## src/rtl/modred_sched_pkg.sv

```systemverilog
// Shared constants and types for the modular-reduction scheduler.
//   LATENCY_DEF : default pipeline latency of the external reduction unit
//   OPND_W      : product (operand) width fed to the pipeline
//   RES_W       : residue / modulus width
//   Q_BENCH     : reference modulus (6*2^11+1) used by benches
package modred_sched_pkg;

  localparam int LATENCY_DEF = 5;
  localparam int OPND_W      = 32;
  localparam int RES_W       = 16;

  localparam logic [RES_W-1:0] Q_BENCH = 16'd12289;

  typedef logic [OPND_W-1:0] opnd_t;
  typedef logic [RES_W-1:0]  res_t;

endpackage

```

## src/rtl/modred_sched_if.sv

```systemverilog
// Bus bundle between the scheduler, its requesters, the external reduction
// pipeline and the response consumer.
//   req_valid/req_data/req_ready : per-requester issue handshake
//   mr_q/mr_p/mr_c               : modulus, operand and result of the pipeline
//   rsp_valid/rsp_ready/rsp_id/rsp_data : buffered result stream
// slave = scheduler side, master = environment side.
interface modred_sched_if #(
  parameter int NUM_REQ = 4
);
  import modred_sched_pkg::*;

  localparam int ID_W = $clog2(NUM_REQ);

  logic [NUM_REQ-1:0]        req_valid;
  logic [OPND_W*NUM_REQ-1:0] req_data;
  logic [NUM_REQ-1:0]        req_ready;
  res_t                      mr_q;
  opnd_t                     mr_p;
  res_t                      mr_c;
  logic                      rsp_valid;
  logic                      rsp_ready;
  logic [ID_W-1:0]           rsp_id;
  res_t                      rsp_data;

  modport slave (
    input  req_valid, req_data, mr_c, rsp_ready,
    output req_ready, mr_q, mr_p, rsp_valid, rsp_id, rsp_data
  );

  modport master (
    output req_valid, req_data, mr_c, rsp_ready,
    input  req_ready, mr_q, mr_p, rsp_valid, rsp_id, rsp_data
  );

endinterface

```

## src/rtl/modred_sched_rr_arbiter.sv

```systemverilog
// Round-robin arbiter: picks the first asserted request at or after ptr_i,
// wrapping modulo NUM_REQ (power of two).
//   req_i : request vector
//   ptr_i : search start index
//   gnt_o : one-hot grant (zero when no request)
//   idx_o : encoded grant index
//   any_o : some request granted
module rr_arbiter #(
  parameter int NUM_REQ = 4
) (
  input  logic [NUM_REQ-1:0]         req_i,
  input  logic [$clog2(NUM_REQ)-1:0] ptr_i,
  output logic [NUM_REQ-1:0]         gnt_o,
  output logic [$clog2(NUM_REQ)-1:0] idx_o,
  output logic                       any_o
);
  localparam int ID_W = $clog2(NUM_REQ);

  logic [ID_W-1:0] cand;

  // Scan from the farthest offset back to ptr_i so the candidate closest to
  // the pointer is the last one written and therefore wins.
  always_comb begin
    gnt_o = '0;
    idx_o = '0;
    any_o = 1'b0;
    cand  = '0;
    for (int k = NUM_REQ - 1; k >= 0; k--) begin
      cand = ptr_i + ID_W'(k);
      if (req_i[cand]) begin
        gnt_o       = '0;
        gnt_o[cand] = 1'b1;
        idx_o       = cand;
        any_o       = 1'b1;
      end
    end
  end

endmodule

```

## src/rtl/modred_sched.sv

```systemverilog
// Shares one fixed-latency modular-reduction pipeline among NUM_REQ
// requesters. Issues are round-robin arbitrated and credit-limited so the
// result FIFO can never overflow and the pipeline never stalls.
//   clk, reset         : clock, async active-high reset
//   cfg_we_i, cfg_q_i  : modulus load, accepted only while idle
//   busy_o             : any op in flight or buffered
//   bus_if (slave)     : requester, pipeline and response signals
module modred_sched
  import modred_sched_pkg::*;
#(
  parameter int NUM_REQ    = 4,
  parameter int LATENCY    = LATENCY_DEF,
  parameter int FIFO_DEPTH = 8
) (
  input  logic          clk,
  input  logic          reset,
  input  logic          cfg_we_i,
  input  res_t          cfg_q_i,
  output logic          busy_o,
  modred_sched_if.slave bus_if
);
  localparam int ID_W = $clog2(NUM_REQ);
  localparam int AW   = $clog2(FIFO_DEPTH);
  localparam int CW   = $clog2(FIFO_DEPTH + 1);
  localparam logic [CW-1:0] CRED_MAX = CW'(FIFO_DEPTH);

  logic [CW-1:0]   credits_q, credits_d;
  logic [CW-1:0]   count_q, count_d;
  logic [ID_W-1:0] ptr_q, ptr_d;
  res_t            mr_q_q, mr_q_d;
  logic [AW-1:0]   wr_ptr_q, rd_ptr_q;
  logic [LATENCY-1:0] tag_vld_q;
  logic [ID_W-1:0] tag_id_q [LATENCY];
  logic [ID_W-1:0] fifo_id_q [FIFO_DEPTH];
  res_t            fifo_data_q [FIFO_DEPTH];

  logic [NUM_REQ-1:0] arb_gnt;
  logic [ID_W-1:0]    arb_idx;
  logic               arb_any;
  logic               can_issue, issue, push, pop, fifo_vld;

  rr_arbiter #(.NUM_REQ(NUM_REQ)) u_arb (
    .req_i (bus_if.req_valid),
    .ptr_i (ptr_q),
    .gnt_o (arb_gnt),
    .idx_o (arb_idx),
    .any_o (arb_any)
  );

  // Reset term keeps req_ready low while reset is held even though the
  // credit counter already sits at its full value.
  assign can_issue = (credits_q != '0) && !reset;
  assign issue     = arb_any && can_issue;
  assign push      = tag_vld_q[LATENCY-1];
  assign fifo_vld  = (count_q != '0);
  assign pop       = fifo_vld && bus_if.rsp_ready;
  assign busy_o    = (credits_q != CRED_MAX);

  assign bus_if.req_ready = arb_gnt & {NUM_REQ{can_issue}};
  assign bus_if.mr_p      = issue ? bus_if.req_data[int'(arb_idx)*OPND_W +: OPND_W] : '0;
  assign bus_if.mr_q      = mr_q_q;
  assign bus_if.rsp_valid = fifo_vld;
  // FIFO storage is not reset, so the head is masked while empty.
  assign bus_if.rsp_id    = fifo_vld ? fifo_id_q[rd_ptr_q] : '0;
  assign bus_if.rsp_data  = fifo_vld ? fifo_data_q[rd_ptr_q] : '0;

  always_comb begin
    credits_d = credits_q;
    if (issue && !pop) credits_d = credits_q - CW'(1);
    else if (!issue && pop) credits_d = credits_q + CW'(1);
    count_d = count_q;
    if (push && !pop) count_d = count_q + CW'(1);
    else if (!push && pop) count_d = count_q - CW'(1);
    ptr_d  = issue ? arb_idx + ID_W'(1) : ptr_q;
    mr_q_d = (cfg_we_i && !busy_o) ? cfg_q_i : mr_q_q;
  end

  always_ff @(posedge clk or posedge reset) begin
    if (reset) begin
      credits_q <= CRED_MAX;
      count_q   <= '0;
      ptr_q     <= '0;
      mr_q_q    <= '0;
      wr_ptr_q  <= '0;
      rd_ptr_q  <= '0;
      tag_vld_q <= '0;
    end else begin
      credits_q <= credits_d;
      count_q   <= count_d;
      ptr_q     <= ptr_d;
      mr_q_q    <= mr_q_d;
      tag_vld_q <= {tag_vld_q[LATENCY-2:0], issue};
      if (push) wr_ptr_q <= wr_ptr_q + AW'(1);
      if (pop)  rd_ptr_q <= rd_ptr_q + AW'(1);
    end
  end

  // Tag ids and FIFO payload are qualified by valids/count, so no reset.
  always_ff @(posedge clk) begin
    tag_id_q[0] <= arb_idx;
    for (int i = 1; i < LATENCY; i++) tag_id_q[i] <= tag_id_q[i-1];
    if (push) begin
      fifo_id_q[wr_ptr_q]   <= tag_id_q[LATENCY-1];
      fifo_data_q[wr_ptr_q] <= bus_if.mr_c;
    end
  end

endmodule

```

## src/flat_wrapper.sv

```systemverilog
// flat-port wrapper written by rule: the top's interface ports become plain ports
module modred_sched_flat import modred_sched_pkg::*;
#(
  parameter int NUM_REQ    = 4,
  parameter int LATENCY    = LATENCY_DEF,
  parameter int FIFO_DEPTH = 8
)
  (clk, reset, cfg_we_i, cfg_q_i, busy_o, bus_if_req_valid, bus_if_req_data, bus_if_mr_c, bus_if_rsp_ready, bus_if_req_ready, bus_if_mr_q, bus_if_mr_p, bus_if_rsp_valid, bus_if_rsp_id, bus_if_rsp_data);
  modred_sched_if #(.NUM_REQ(NUM_REQ)) bus_if_i ();
  input  logic clk;
  input  logic reset;
  input  logic cfg_we_i;
  input  res_t cfg_q_i;
  output logic busy_o;
  input wire logic [$bits(bus_if_i.req_valid)-1:0] bus_if_req_valid;
  input wire logic [$bits(bus_if_i.req_data)-1:0] bus_if_req_data;
  input wire logic [$bits(bus_if_i.mr_c)-1:0] bus_if_mr_c;
  input wire logic [$bits(bus_if_i.rsp_ready)-1:0] bus_if_rsp_ready;
  output wire logic [$bits(bus_if_i.req_ready)-1:0] bus_if_req_ready;
  output wire logic [$bits(bus_if_i.mr_q)-1:0] bus_if_mr_q;
  output wire logic [$bits(bus_if_i.mr_p)-1:0] bus_if_mr_p;
  output wire logic [$bits(bus_if_i.rsp_valid)-1:0] bus_if_rsp_valid;
  output wire logic [$bits(bus_if_i.rsp_id)-1:0] bus_if_rsp_id;
  output wire logic [$bits(bus_if_i.rsp_data)-1:0] bus_if_rsp_data;
  assign bus_if_i.req_valid = bus_if_req_valid;
  assign bus_if_i.req_data = bus_if_req_data;
  assign bus_if_i.mr_c = bus_if_mr_c;
  assign bus_if_i.rsp_ready = bus_if_rsp_ready;
  assign bus_if_req_ready = bus_if_i.req_ready;
  assign bus_if_mr_q = bus_if_i.mr_q;
  assign bus_if_mr_p = bus_if_i.mr_p;
  assign bus_if_rsp_valid = bus_if_i.rsp_valid;
  assign bus_if_rsp_id = bus_if_i.rsp_id;
  assign bus_if_rsp_data = bus_if_i.rsp_data;
  modred_sched #(.NUM_REQ(NUM_REQ), .LATENCY(LATENCY), .FIFO_DEPTH(FIFO_DEPTH)) u_core (.clk(clk), .reset(reset), .cfg_we_i(cfg_we_i), .cfg_q_i(cfg_q_i), .busy_o(busy_o), .bus_if(bus_if_i));
endmodule
```

## config.mk

```make
export PLATFORM = asap7
export DESIGN_NAME = modred_sched_flat
export DESIGN_NICKNAME = d
export VERILOG_FILES = /design/src/rtl/modred_sched_pkg.sv /design/src/rtl/modred_sched_if.sv /design/src/rtl/modred_sched_rr_arbiter.sv /design/src/rtl/modred_sched.sv /design/src/flat_wrapper.sv
export SDC_FILE = /design/constraint.sdc
export NUM_CORES = 1
export LEC_CHECK = 0
export BUFFER_PORTS_ARGS = -buffer_cell BUFx2_ASAP7_75t_R
export CORE_AREA = 3 3 23.2 23.4
export CORNER = WC
export CTS_BUF_LIST = BUFx8_ASAP7_75t_R BUFx16f_ASAP7_75t_R
export DETAILED_ROUTE_END_ITERATION = 10
export DIE_AREA = 0 0 26.2 26.4
export GPL_TIMING_DRIVEN = 0
export SYNTH_ARGS = -nofsm -noshare
export SYNTH_HDL_FRONTEND = slang
export SYNTH_SLANG_ARGS = --single-unit
```

## constraint.sdc

```tcl
# times in ps, capacitances in fF
create_clock -name clk -period 500 [get_ports clk]
set_input_delay 75 -clock clk [delete_from_list [all_inputs] [get_ports clk]]
set_output_delay 75 -clock clk [all_outputs]
set_load 0.5 [all_outputs]
```

==> results of run 1 <==
[state kept, by name, summed over array words and instances (netlist names)]
register,flops
u_core.fifo_data_q,128
u_core.bus_if.mr_q,16
u_core.fifo_id_q,16
u_core.tag_id_q,10
u_core.tag_vld_q,5
u_core.count_q,4
u_core.credits_q,4
u_core.rd_ptr_q,3
u_core.wr_ptr_q,3
u_core.ptr_q,2
[placed cells by master, fill, tap and decap left out, types with 3 or more instances in the layout]
cell type	count
BUFx2_ASAP7_75t_R	300
AO21x1_ASAP7_75t_R	194
DFFHQNx1_ASAP7_75t_R	154
OA211x2_ASAP7_75t_R	137
INVx1_ASAP7_75t_R	118
NOR2x1_ASAP7_75t_R	114
NAND2x1_ASAP7_75t_R	103
BUFx3_ASAP7_75t_R	88
OR3x1_ASAP7_75t_R	41
DFFASRHQNx1_ASAP7_75t_R	37
TIEHIx1_ASAP7_75t_R	37
OA21x2_ASAP7_75t_R	36
AO32x1_ASAP7_75t_R	32
BUFx6f_ASAP7_75t_R	31
AND3x1_ASAP7_75t_R	29
AND2x2_ASAP7_75t_R	25
BUFx12f_ASAP7_75t_R	22
BUFx16f_ASAP7_75t_R	17
BUFx4f_ASAP7_75t_R	10
INVx2_ASAP7_75t_R	7
XNOR2x2_ASAP7_75t_R	6
NAND2x2_ASAP7_75t_R	6
AOI21x1_ASAP7_75t_R	6
XOR2x2_ASAP7_75t_R	5
CKINVDCx8_ASAP7_75t_R	4
OR4x1_ASAP7_75t_R	3
OR2x2_ASAP7_75t_R	3
FAx1_ASAP7_75t_R	3
INVx6_ASAP7_75t_R	3
INVx5_ASAP7_75t_R	3
[cell families (layout without fill, tap and decap cells)]
family	count (synthesis)	after routing
other	1	37
DFF	191	191
buffers and inverters	262	610
adders and majority gates	3	3
AOI/OAI and AO/OA	413	413
and+or+nand+nor	330	330
xor gates and xnor gates	12	12
[cells in the mapped netlist, types with 2 or more instances]
cell / number / area [um2]
NAND2x1_ASAP7_75t_R: 108 / 9.45
XOR2x2_ASAP7_75t_R: 5 / 0.802
INVx2_ASAP7_75t_R: 2 / 0.117
INVx1_ASAP7_75t_R: 124 / 5.42
BUFx3_ASAP7_75t_R: 51 / 4.46
BUFx2_ASAP7_75t_R: 76 / 5.54
XNOR2x2_ASAP7_75t_R: 6 / 0.962
OR4x1_ASAP7_75t_R: 3 / 0.306
BUFx6f_ASAP7_75t_R: 5 / 0.729
OR3x1_ASAP7_75t_R: 41 / 3.59
OA21x2_ASAP7_75t_R: 36 / 3.67
AND2x2_ASAP7_75t_R: 26 / 2.27
OA211x2_ASAP7_75t_R: 137 / 16.0
DFFHQNx1_ASAP7_75t_R: 154 / 44.9
AND3x1_ASAP7_75t_R: 29 / 2.54
AO221x1_ASAP7_75t_R: 2 / 0.292
NOR2x1_ASAP7_75t_R: 115 / 10.1
AO21x1_ASAP7_75t_R: 196 / 17.1
DFFASRHQNx1_ASAP7_75t_R: 37 / 14.0
OR2x2_ASAP7_75t_R: 3 / 0.262
OAI21x1_ASAP7_75t_R: 2 / 0.233
AO32x1_ASAP7_75t_R: 32 / 3.73
BUFx4f_ASAP7_75t_R: 3 / 0.350
AOI21x1_ASAP7_75t_R: 6 / 0.700
FAx1_ASAP7_75t_R: 3 / 0.612
[worst max-delay path: cells and delay by family, from the launching register on]
family | cells | cell delay (ps)
flip-flops | 1 | 111
buffers and inverters | 4 | 136
AO/OA/AOI/OAI | 4 | 200
[worst paths after layout]
kind | start | to | slack, ps
max | u_core.ptr_q[1]$_DFFE_PP0P_ | bus_if_mr_p[25] | -142
min | bus_if_mr_c[14] | u_core.fifo_data_q[3][14]$_DFFE_PP_ | 8
max reg2reg | u_core.credits_q[1]$_DFFE_PP0P_ | u_core.credits_q[2]$_DFFE_PP0P_ | 19
min reg2reg | u_core.tag_id_q[0][5]$_DFF_P_ | u_core.tag_id_q[0][7]$_DFF_P_ | 55
max in group asynchronous | reset | u_core.credits_q[3]$_DFFE_PP1P_ | 388
min in group asynchronous | reset | u_core.tag_vld_q[0]$_DFF_PP0_ | 26
[what timing repair did]
| action | in CTS | in global routing |
|---|---|---|
| pin swaps | 32 | 41 |
| gates cloned | 11 | 5 |
| endpoints found under the setup margin | 58 | 56 |
| hold buffers | 17 | 0 |
| endpoints found under the hold margin | 32 | 0 |
| gates resized for setup | 156 | 44 |
| setup buffers | 35 | 9 |
[power by group]
group          switching [mW]  total (mW)  leakage (nW)  internal (mW)
sequential              0.108       0.768           557          0.660
combinational           0.542        1.31          1620          0.767
clock                   0.166       0.373           154          0.207
[per-layer routing]
metal	global-route usage [%]	vias to the layer above	wire length [um]
M2	15.4	6606	1570
M7	0	-	0
M6	0	0	0
M1	-	4783	-
M4	6.27	170	801
M5	3.14	2	288
M3	13.9	814	1980
[final cells by class]
class	instances	area [um2]	area share (%)
well taps	148	4.32	2.22
repair buffers	318	26.4	13.6
clock inverters	14	2.74	1.41
plain buffers	133	14.7	7.54
multi-input cells	758	74.2	38.2
clock buffers	18	5.63	2.90
inverters	127	5.82	2.99
tie cells	37	1.62	0.833
flip-flops and latches	191	58.9	30.3
[through the flow]
stage               instances  setup slack, ps  area [um2]  TNS [ps]
floorplan                1248            -8.24         151     -8.24
global placement         1635            -51.7         173     -1589
detailed placement       1637            -49.8         173     -1553
CTS                      1732             -147         192     -6207
global route             1744             -155         194     -7033
finish                   1744             -142         194     -6308
==> results by group, run 1 <==
Status
  – Status: finished, violations left
  – Violations in the final reports: negative setup slack

Pwr
  – Pwr dens: 12600 nW/um2
  – Static power due to leakage: 2330 nW
  – IR drop worst, VDD: 0.00720 V
  – PnR Total Power: 2.45 mW

Floorplanning
  – Starting utilization of the core area: 37.1%
  – Overall die area: 692 um2
  – Chip Width: 26.2 um
  – # rows: 74
  – Floorplan core area: 402 um2
  – I/O pins: 240
  – Die height: 26.4 um

Routing
  – Detailed-route wire length per cell: 2.67 um
  – Number of nets with antenna violations after detailed routing: 0
  – Final routed DRC violation total: 0
  – Number of violations reported at the end of detailed-routing iteration 0: 262
  – Vias: 12400
  – Sum of routed wire length over all layers: 4650 um
  – Post-detailed-route via-to-cell ratio: 7.10
  – Number of iterations in the first detailed-routing pass: 5

STA
  – Worst relative slew slack: 63.2%
  – Hold_ws: 8.11 ps
  – Count of final setup violators: 54
  – Slew Limit Fails: 0
  – Clock skew: 10.5 ps
  – Transition time at the pin with the least slew margin: 118 ps
  – Max Clk Rate: 1560 MHz
  – Setup slack after layout: -142 ps
  – Final period demand of the worst path: 642 ps
  – Final period util: 128%
  – Final hold violation count: 0
  – RSZ-0062 raised after global routing: true

GRT
  – Pin count of the biggest net entering global routing: 21
  – Aggregate global routing overflow: 0
  – Global-route wire length before repair: 6670 um
  – Vias in the first global route: 11200
  – GRT Total Usage: 7.79%

Finish
  – Layout Area Growth over Synthesis: 30.0%
  – NumNets Final: 1754
  – Filler cells: 2101
  – Post-layout util: 48.3%
  – Antenna fix cells: 0
  – Fraction of final layout cells sized beyond drive strength 1: 44.9%

Synth
  – Share of flip-flops with an asynchronous set or reset: 19.4%
  – Adder and majority gate portion of the synthesized area: 0.410%
  – Post-Syn Area per Cell: 0.123 um2
  – Area fraction in compound gates after synthesis: 28.1%
  – Flip-flop and latch count after synthesis: 191
  – Netlist area before placement: 149 um2
  – Largest family of logic cells by synthesized area: compound AO/OA/AOI/OAI gates
  – Sequential area share after synthesis: 39.4%
  – Xor-xnor portion of the synthesized cell area: 1.30%
  – Number of synthesis warnings: 2
  – Distinct cell type count of the synthesized netlist: 35
  – Simple-gate area share of the yosys netlist: 19.5%
  – Number of instances in the synthesized netlist: 1212
  – Flip-flop cell with the highest count after synthesis: DFFHQNx1_ASAP7_75t_R

Setup path
  – Startpoint Class: flop
  – Worst path cell trace: OA211x2, BUFx6f, BUFx4f, OA211x2, AO21x1, AO32x1, BUFx3, BUFx2
  – CP max stage delay: 111 ps
  – Worst setup path class: reg -> out
  – Highest fanout seen on the critical path: 10
  – Cell occurring most often along the worst timing path: OA211x2_ASAP7_75t_R
  – Crit-path slowest cell: DFFASRHQNx1_ASAP7_75t_R
  – Setup crit end kind: output pin
  – Number of cell instances on the worst register-to-register path: 11
  – Required time worst endpoint: 425 ps
  – CP arrival: 567 ps

Hold path
  – Hold path depth: 2
  – Hold Crit Class: in -> reg

CTS
  – Max clock buf depth: 2
  – H-tree lvl count: 4
  – TritonCTS Buffers: 17
  – Clock tree from TritonCTS: built
  – Skew-Pair Late Insertion Delay: 117 ps
  – CTS clock-pin slew for the worst setup and hold paths: 23 ps
  – Root Driver: BUFx8_ASAP7_75t_R
  – Sink count of the clock tree: 191

Placed design
  – Detailed placement HPWL: 3530 um
  – Weighted congestion at the end of routability-driven global placement: 0.596
  – Number of input and output port buffers inserted: 239

Run
  – Max-cap viol count: 0
No activity file was read; power rests on OpenSTA's default activity.
==> inputs of run 2 (changes only) <==
--- a/config.mk
+++ b/config.mk
@@ -6,12 +6,13 @@
 export NUM_CORES = 1
 export LEC_CHECK = 0
 export BUFFER_PORTS_ARGS = -buffer_cell BUFx2_ASAP7_75t_R
-export CORE_AREA = 3 3 23.2 23.4
+export CORE_AREA = 3 3 20.3 20.5
 export CORNER = WC
 export CTS_BUF_LIST = BUFx8_ASAP7_75t_R BUFx16f_ASAP7_75t_R
 export DETAILED_ROUTE_END_ITERATION = 10
-export DIE_AREA = 0 0 26.2 26.4
+export DIE_AREA = 0 0 23.3 23.5
 export GPL_TIMING_DRIVEN = 0
+export PLACE_DENSITY = 0.78
 export SYNTH_ARGS = -nofsm -noshare
 export SYNTH_HDL_FRONTEND = slang
 export SYNTH_SLANG_ARGS = --single-unit
==> constraint.sdc (replaced) <==
# times in ps, capacitances in fF
create_clock -name clk -period 500 [get_ports clk]
set_input_delay 25 -clock clk [delete_from_list [all_inputs] [get_ports clk]]
set_output_delay 25 -clock clk [all_outputs]
set_load 0.5 [all_outputs]
==> run 2 against run 1 <==
  * The run still ends with negative setup slack unresolved
  * Combinational power about the same
  * Via count up 2.5%
  * Setup slack better by 82 ps
  * Power up 0.48%
  * Sequential power up 0.7%
  * Register-to-register slack worse by 9 ps
  * Global-route usage up 1.8 points
  * Clock skew down 1.1 ps
  * Sequential share of layout area down 0.40 points
  * Sequential cell count unchanged
  * Fmax up 15%
  * Routed wire length down 2.9%
==> results by group, run 2 (same netlist as run 1, synthesis figures left out) <==
Floorplanning
  – # rows: 63 (-15%)
  – Starting utilization of the core area: 51.0% (+14 points)
  – Overall die area: 548 um2 (-21%)
  – I/O pins: 240 (unchanged)
  – Die height: 23.5 um (-11%)
  – Chip Width: 23.3 um (-11%)
  – Floorplan core area: 293 um2 (-27%)

GRT
  – M2 usage: 19.0% (+3.7 points)
  – Routing usage on M3: 17.9% (+4.1 points)
  – M4 Track Usage GR: 7.21% (+0.94 points)
  – Pin count of the biggest net entering global routing: 20 (-4.8%)
  – Global-route wire length before repair: 6640 um (-0.43%)
  – GRT Total Usage: 9.63% (+1.8 points)
  – Vias in the first global route: 11900 (+5.8%)
  – Aggregate global routing overflow: 0 (unchanged)
  – Most used routing layer in global routing: M2

Finish
  – Fraction of final layout cells sized beyond drive strength 1: 46.3% (+1.5 points)
  – Leading cell type in the layout, fill and taps excluded: BUFx2_ASAP7_75t_R
  – Top library cells by usage in the layout, fill and taps aside: BUFx2_ASAP7_75t_R, AO21x1_ASAP7_75t_R, DFFHQNx1_ASAP7_75t_R
  – NumNets Final: 1789 (+2.0%)
  – Layout Area Growth over Synthesis: 31.8%
  – Flip-flop count of the largest register, all copies and words added: 128 (unchanged)
  – Total area of multi-input combinational cells: 74.7 um2 (+0.69%)
  – Reg with most FFs: u_core.fifo_data_q
  – Filler cells: 1532 (-27%)
  – Antenna fix cells: 0 (unchanged)
  – Sequential cell area: 58.9 um2 (unchanged)
  – Post-Layout Inst Area: 197 um2 (+1.4%)

Routing
  – Number of iterations in the first detailed-routing pass: 4 (-1)
  – Final routed DRC violation total: 0 (unchanged)
  – Post-detailed-route via-to-cell ratio: 7.22 (+1.8%)
  – Number of violations reported at the end of detailed-routing iteration 0: 353 (+35%)
  – Sum of routed wire length over all layers: 4520 um (-2.9%)
  – Detailed-route wire length per cell: 2.57 um (-3.5%)
  – Number of nets with antenna violations after detailed routing: 0 (unchanged)
  – Vias: 12700 (+2.5%)

Hold path
  – Hold Crit Class: in -> reg

Run
  – Max-cap viol count: 0 (unchanged)

STA
  – Transition time at the pin with the least slew margin: 138 ps (+20.4 ps)
  – Slew Limit Fails: 0 (unchanged)
  – Total negative setup slack: -2059 ps (+4250 ps)
  – Final hold violation count: 0 (unchanged)
  – Clock skew: 9.49 ps (-1.06 ps)
  – RSZ-0062 raised after global routing: true
  – Setup slack after layout: -59.4 ps (+82.4 ps)
  – Final period demand of the worst path: 559 ps (-82.4 ps)
  – Count of final setup violators: 53 (-1.9%)
  – Worst relative slew slack: 56.9% (-6.4 points)
  – Max Clk Rate: 1790 MHz (+15%)
  – Final period util: 112% (-16 points)
  – Hold_ws: 1.61 ps (-6.50 ps)

Status
  – Violations in the final reports: negative setup slack
  – Status: finished, violations left

Setup path
  – Worst setup path class: reg -> out
  – Setup crit end kind: output pin
  – Highest fanout seen on the critical path: 5 (-5)
  – Startpoint Class: flop
  – CP arrival: 534 ps (-32 ps)
  – Required time worst endpoint: 475 ps (+50 ps)

Pwr
  – IR drop worst, VDD: 0.00583 V (-19%)
  – Relative contribution of combinational cells to total power: 53.4% (about the same)
  – Cell internal pwr: 1.65 mW (+1.1%)
  – Static power due to leakage: 2370 nW (+1.3%)
  – Pwr dens: 12500 nW/um2 (-0.86%)
  – Switching share of power: 32.8% (-0.42 points)
  – Clock network fraction of design power: 15.2% (about the same)
  – PnR Total Power: 2.46 mW (+0.48%)
  – Net Sw Power: 0.809 mW (-0.79%)
  – Flop pwr share: 31.4% (about the same)

CTS
  – CTS clock-pin slew for the worst setup and hold paths: 25 ps (+2 ps)
  – Root Driver: BUFx8_ASAP7_75t_R
  – Max clock buf depth: 2 (unchanged)
  – TritonCTS Buffers: 17 (unchanged)
  – Sink count of the clock tree: 191 (unchanged)
  – Skew-Pair Late Insertion Delay: 114 ps (-3 ps)
  – H-tree lvl count: 4 (unchanged)
  – Clock tree from TritonCTS: built

Placed design
  – Weighted congestion at the end of routability-driven global placement: 0.582 (-2.4%)
  – Number of input and output port buffers inserted: 239 (unchanged)
  – Area after DPL: 172 um2 (-0.54%)
  – Detailed placement HPWL: 3330 um (-5.6%)
  – Worst slack at placement: -32.3 ps (+17.6 ps)
==> run 2: changes by cell type in the layout (fill, tap and decap cells not counted), moves of 4 or more <==
cell and change:
BUFx2_ASAP7_75t_R +43, BUFx3_ASAP7_75t_R -6, BUFx6f_ASAP7_75t_R -4, NAND2x1_ASAP7_75t_R -9, NAND2x2_ASAP7_75t_R +9
==> run 2: area by class of cell <==
type / instances / share of cell area, %
plain buffers: 103 / 6.36
clock buffers: 20 / 3.18
clock inverters: 11 / 1.05
inverters: 127 / 2.94
multi-input cells: 758 / 37.9
flip-flops and latches: 191 / 29.9
well taps: 126 / 1.87
tie cells: 37 / 0.822
repair buffers: 383 / 15.9
==> run 2: final timing paths <==
| check | startpoint | end | slack (ps) | cells after the start |
|---|---|---|---|---|
| min reg2reg | u_core.tag_id_q[0][6]$_DFF_P_ | u_core.tag_id_q[0][8]$_DFF_P_ | 57 | 1 |
| max | u_core.ptr_q[0]$_DFFE_PP0P_ | bus_if_mr_p[8] | -59 | 9 |
| max reg2reg | u_core.credits_q[1]$_DFFE_PP0P_ | u_core.credits_q[2]$_DFFE_PP0P_ | 10 | 10 |
| min | bus_if_mr_c[7] | u_core.fifo_data_q[7][7]$_DFFE_PP_ | 2 | 4 |
| max in group asynchronous | reset | u_core.credits_q[3]$_DFFE_PP1P_ | 354 | 5 |
| min in group asynchronous | reset | u_core.rd_ptr_q[2]$_DFFE_PP0P_ | 5 | 4 |
==> run 2: metrics by stage <==
step | std cells | util (%)
5_1_grt | 1756 | 67.2
3_5_place_dp | 1614 | 58.9
4_1_cts | 1749 | 66.7
2_1_floorplan | 1248 | -
3_3_place_gp | 1613 | 58.8
6_report | 1756 | 67.2
==> run 2: what timing repair did <==
item	4_1_cts	5_1_grt
hold endpoints to repair	162	1
resized for setup	214	17
gates cloned	17	1
hold buffers	90	1
setup endpoints to repair	57	55
pin swaps	116	61
setup buffers	29	5
==> run 2: critical path, cell delays in order (launching register included) <==
cell                     delay [ps]
DFFASRHQNx1_ASAP7_75t_R          86
BUFx6f_ASAP7_75t_R               33
NAND2x2_ASAP7_75t_R              11
AO21x2_ASAP7_75t_R               51
BUFx6f_ASAP7_75t_R               41
BUFx6f_ASAP7_75t_R               30
OA211x2_ASAP7_75t_R              52
AO21x1_ASAP7_75t_R               36
AO32x1_ASAP7_75t_R               51
BUFx6f_ASAP7_75t_R               29
==> run 2: power by group through the flow <==
stage	clock network, mW	logic (mW)	registers (mW)
5_1_grt	0.387	1.37	0.782
3_5_place_dp	0	1.10	0.783
3_3_place_gp	0	1.08	0.782
2_1_floorplan	0	0.869	0.773
6_report	0.375	1.32	0.773
4_1_cts	0.375	1.29	0.771
==> run 2: routing by layer <==
metal	vias to the layer above	routed length [um]
M7	-	0
M1	4852	-
M2	6699	1410
M6	0	8
M4	172	851
M3	958	2000
M5	6	247
==> inputs of run 3 (changes only) <==
--- a/config.mk
+++ b/config.mk
@@ -6,13 +6,13 @@
 export NUM_CORES = 1
 export LEC_CHECK = 0
 export BUFFER_PORTS_ARGS = -buffer_cell BUFx2_ASAP7_75t_R
-export CORE_AREA = 3 3 20.3 20.5
+export CORE_AREA = 3 3 19.5 19.7
 export CORNER = WC
 export CTS_BUF_LIST = BUFx8_ASAP7_75t_R BUFx16f_ASAP7_75t_R
 export DETAILED_ROUTE_END_ITERATION = 10
-export DIE_AREA = 0 0 23.3 23.5
+export DIE_AREA = 0 0 22.5 22.7
 export GPL_TIMING_DRIVEN = 0
-export PLACE_DENSITY = 0.78
+export PLACE_DENSITY = 0.81
 export SYNTH_ARGS = -nofsm -noshare
 export SYNTH_HDL_FRONTEND = slang
 export SYNTH_SLANG_ARGS = --single-unit
==> constraint.sdc (replaced) <==
# times in ps, capacitances in fF
create_clock -name clk -period 550 [get_ports clk]
set_input_delay 27.5 -clock clk [delete_from_list [all_inputs] [get_ports clk]]
set_output_delay 27.5 -clock clk [all_outputs]
set_load 0.5 [all_outputs]
==> run 3 against run 2 <==
  * Cell count fell by 1.8%
  * Largest cell class unchanged
  * Power fell by 14%
  * Cell area fell by 3.0%
  * Non-clock buffer count fell by 26
  * Largest power group unchanged
  * Core utilization rose by 4.4 points
  * Clock skew fell by 0.31 ps
  * Die area fell by 6.7%
  * Worst hold slack got worse by 0.60 ps
  * First-iteration DRC count fell by 8.5%
  * The run still ends with negative setup slack unresolved
  * Combinational power fell by 18%
  * Sequential cell count did not move
  * Setup slack improved by 39 ps
==> results by group, run 3 (same netlist as run 1, synthesis figures left out) <==
Status
  – Status: finished, violations left
  – Violations in the final reports: negative setup slack

CTS
  – TritonCTS Buffers: 17 (unchanged)
  – Skew-Pair Late Insertion Delay: 113 ps (about the same)
  – CTS clock-pin slew for the worst setup and hold paths: 23 ps (-2 ps)
  – Max clock buf depth: 2 (unchanged)
  – Root Driver: BUFx8_ASAP7_75t_R
  – H-tree lvl count: 4 (unchanged)
  – Sink count of the clock tree: 191 (unchanged)
  – Clock tree from TritonCTS: built

Finish
  – Layout Area Growth over Synthesis: 27.8%
  – Reg with most FFs: u_core.fifo_data_q
  – Post-layout util: 71.6% (+4.4 points)
  – Leading cell type in the layout, fill and taps excluded: BUFx2_ASAP7_75t_R
  – NumNets Final: 1763 (-1.5%)
  – Fraction of final layout cells sized beyond drive strength 1: 44.7% (-1.6 points)
  – Flip-flop count of the largest register, all copies and words added: 128 (unchanged)
  – Top library cells by usage in the layout, fill and taps aside: BUFx2_ASAP7_75t_R, AO21x1_ASAP7_75t_R, DFFHQNx1_ASAP7_75t_R
  – Antenna fix cells: 0 (unchanged)
  – Number of standard cells in the final layout excluding fillers: 1725 (-1.8%)

Setup path
  – Capture point of the worst reg-to-reg path: u_core.credits_q[2]$_DFFE_PP0P_
  – Number of cell instances on the worst register-to-register path: 11 (+1)
  – Highest fanout seen on the critical path: 8 (+3)
  – Startpoint Class: flop
  – Worst setup path class: reg -> out
  – CP arrival: 542 ps (+8 ps)
  – Setup crit end kind: output pin
  – Required time worst endpoint: 523 ps (+47 ps)
  – Flop-to-flop setup slack: 23 ps (+14 ps)
  – Startpoint of the most critical register-to-register path: u_core.credits_q[2]$_DFFE_PP0P_

Floorplanning
  – Starting utilization of the core area: 56.0% (+5.0 points)
  – Floorplan core area: 267 um2 (-8.9%)
  – # rows: 60 (-4.8%)
  – I/O pins: 240 (unchanged)
  – Die height: 22.7 um (-3.4%)
  – Overall die area: 511 um2 (-6.7%)
  – Chip Width: 22.5 um (-3.4%)

Pwr
  – Clock network fraction of design power: 16.0% (+0.8 points)
  – Flop pwr share: 33.0% (+1.6 points)
  – Cell internal pwr: 1.41 mW (-15%)
  – Relative contribution of combinational cells to total power: 51.0% (-2.4 points)
  – Net Sw Power: 0.712 mW (-12%)
  – IR drop worst, VDD: 0.00699 V (+20%)
  – PnR Total Power: 2.12 mW (-14%)
  – Static power due to leakage: 2250 nW (-5.0%)
  – Switching share of power: 33.6% (+0.71 points)
  – Pwr dens: 11100 nW/um2 (-11%)

Placed design
  – Number of input and output port buffers inserted: 239 (unchanged)
  – Weighted congestion at the end of routability-driven global placement: 0.555 (-4.6%)
  – Detailed placement HPWL: 3320 um (-0.28%)
  – Total instance count after detailed placement: 1609 (-0.31%)

STA
  – Transition time at the pin with the least slew margin: 146 ps (+8.12 ps)
  – Setup slack after layout: -19.9 ps (+39.4 ps)
  – Slew Limit Fails: 0 (unchanged)
  – Total negative setup slack: -409 ps (+1650 ps)
  – Clock skew: 9.17 ps (-0.315 ps)
  – Worst relative slew slack: 54.3% (-2.5 points)
  – Max Clk Rate: 1750 MHz
  – Hold_ws: 1.01 ps (-0.600 ps)
  – RSZ-0062 raised after global routing: true
  – Final period demand of the worst path: 570 ps
  – Final period util: 104%
  – Final hold violation count: 0 (unchanged)
  – Count of final setup violators: 32 (-40%)

Routing
  – Detailed-route wire length per cell: 2.61 um (+1.6%)
  – Post-detailed-route via-to-cell ratio: 7.35 (+1.7%)
  – Number of nets with antenna violations after detailed routing: 0 (unchanged)
  – Number of iterations in the first detailed-routing pass: 4 (unchanged)
  – Sum of routed wire length over all layers: 4510 um (-0.18%)
  – Number of violations reported at the end of detailed-routing iteration 0: 323 (-8.5%)
  – Final routed DRC violation total: 0 (unchanged)
  – Vias: 12700 (-0.13%)

GRT
  – Pin count of the biggest net entering global routing: 20 (unchanged)
  – Global-route wire length before repair: 6530 um (-1.7%)
  – Vias in the first global route: 11700 (-1.4%)
  – Aggregate global routing overflow: 0 (unchanged)
  – GRT Total Usage: 10.1% (+0.49 points)

Hold path
  – Hold Crit Class: in -> reg
  – Hold path depth: 4 (unchanged)
  – Min-delay src: bus_if_mr_c[12]
  – Worst Hold End: u_core.fifo_data_q[7][12]$_DFFE_PP_

Run
  – Max-cap viol count: 0 (unchanged)
==> run 3: how the worst max path moves through the flow <==
stage,start,to,slack [ps],cells after the start
CTS,u_core.ptr_q[1]$_DFFE_PP0P_,bus_if_mr_p[20],-49,8
floorplan,u_core.count_q[1]$_DFFE_PP0P_,u_core.count_q[3]$_DFFE_PP0P_,15,10
global route,u_core.ptr_q[0]$_DFFE_PP0P_,bus_if_mr_p[13],-34,9
detailed placement,u_core.count_q[1]$_DFFE_PP0P_,u_core.count_q[3]$_DFFE_PP0P_,-10,10
finish,u_core.ptr_q[1]$_DFFE_PP0P_,bus_if_mr_p[15],-20,8
global placement,u_core.count_q[1]$_DFFE_PP0P_,u_core.count_q[3]$_DFFE_PP0P_,-2,10
==> run 3: power by group through the flow <==
stage / logic (mW) / clock network (mW) / registers [mW]
2_1_floorplan: 0.789 / 0 / 0.703
4_1_cts: 1.05 / 0.340 / 0.701
6_report: 1.08 / 0.339 / 0.700
3_5_place_dp: 0.996 / 0 / 0.713
3_3_place_gp: 0.987 / 0 / 0.711
5_1_grt: 1.13 / 0.350 / 0.709
==> run 3: routing by layer <==
layer / wire length [um] / GRT usage [%] / vias up
M2: 1300 / 19.6 / 6662
M7: 0 / 0 / -
M6: 8 / 0 / 2
M1: - / - / 4802
M3: 1990 / 18.8 / 1027
M5: 283 / 3.76 / 14
M4: 926 / 7.86 / 164
==> run 3: through the flow <==
stage	worst slack (ps)	area (um2)
3_3_place_gp	-2.38	172
2_1_floorplan	15.3	151
3_5_place_dp	-9.57	172
6_report	-19.9	191
5_1_grt	-33.5	191
4_1_cts	-49.3	189
==> run 3: timing repair <==
action                                  4_1_cts  5_1_grt
resized for setup                            34      102
pin swaps                                     2       92
endpoints found under the setup margin       53       54
setup buffers                                12       10
hold buffers                                 85        0
cloned                                        1        8
endpoints found under the hold margin       155        0
==> run 3: final cells by class <==
class                   count  area [um2]
plain buffers             103        10.6
clock buffers              19        5.95
clock inverters            13        2.74
fillers                  1353        75.8
inverters                 127        5.72
multi-input cells         758        73.9
flip-flops and latches    191        58.9
well taps                 120        3.50
tie cells                  37        1.62
repair buffers            357        28.1
==> run 3: critical path, cell delays in order, from the launching register on <==
cell and delay, ps:
DFFASRHQNx1_ASAP7_75t_R 108, INVx2_ASAP7_75t_R 25, AO21x2_ASAP7_75t_R 55, BUFx12f_ASAP7_75t_R 40
BUFx12f_ASAP7_75t_R 31, OA211x2_ASAP7_75t_R 54, AO21x1_ASAP7_75t_R 34, AO32x1_ASAP7_75t_R 48
BUFx6f_ASAP7_75t_R 29
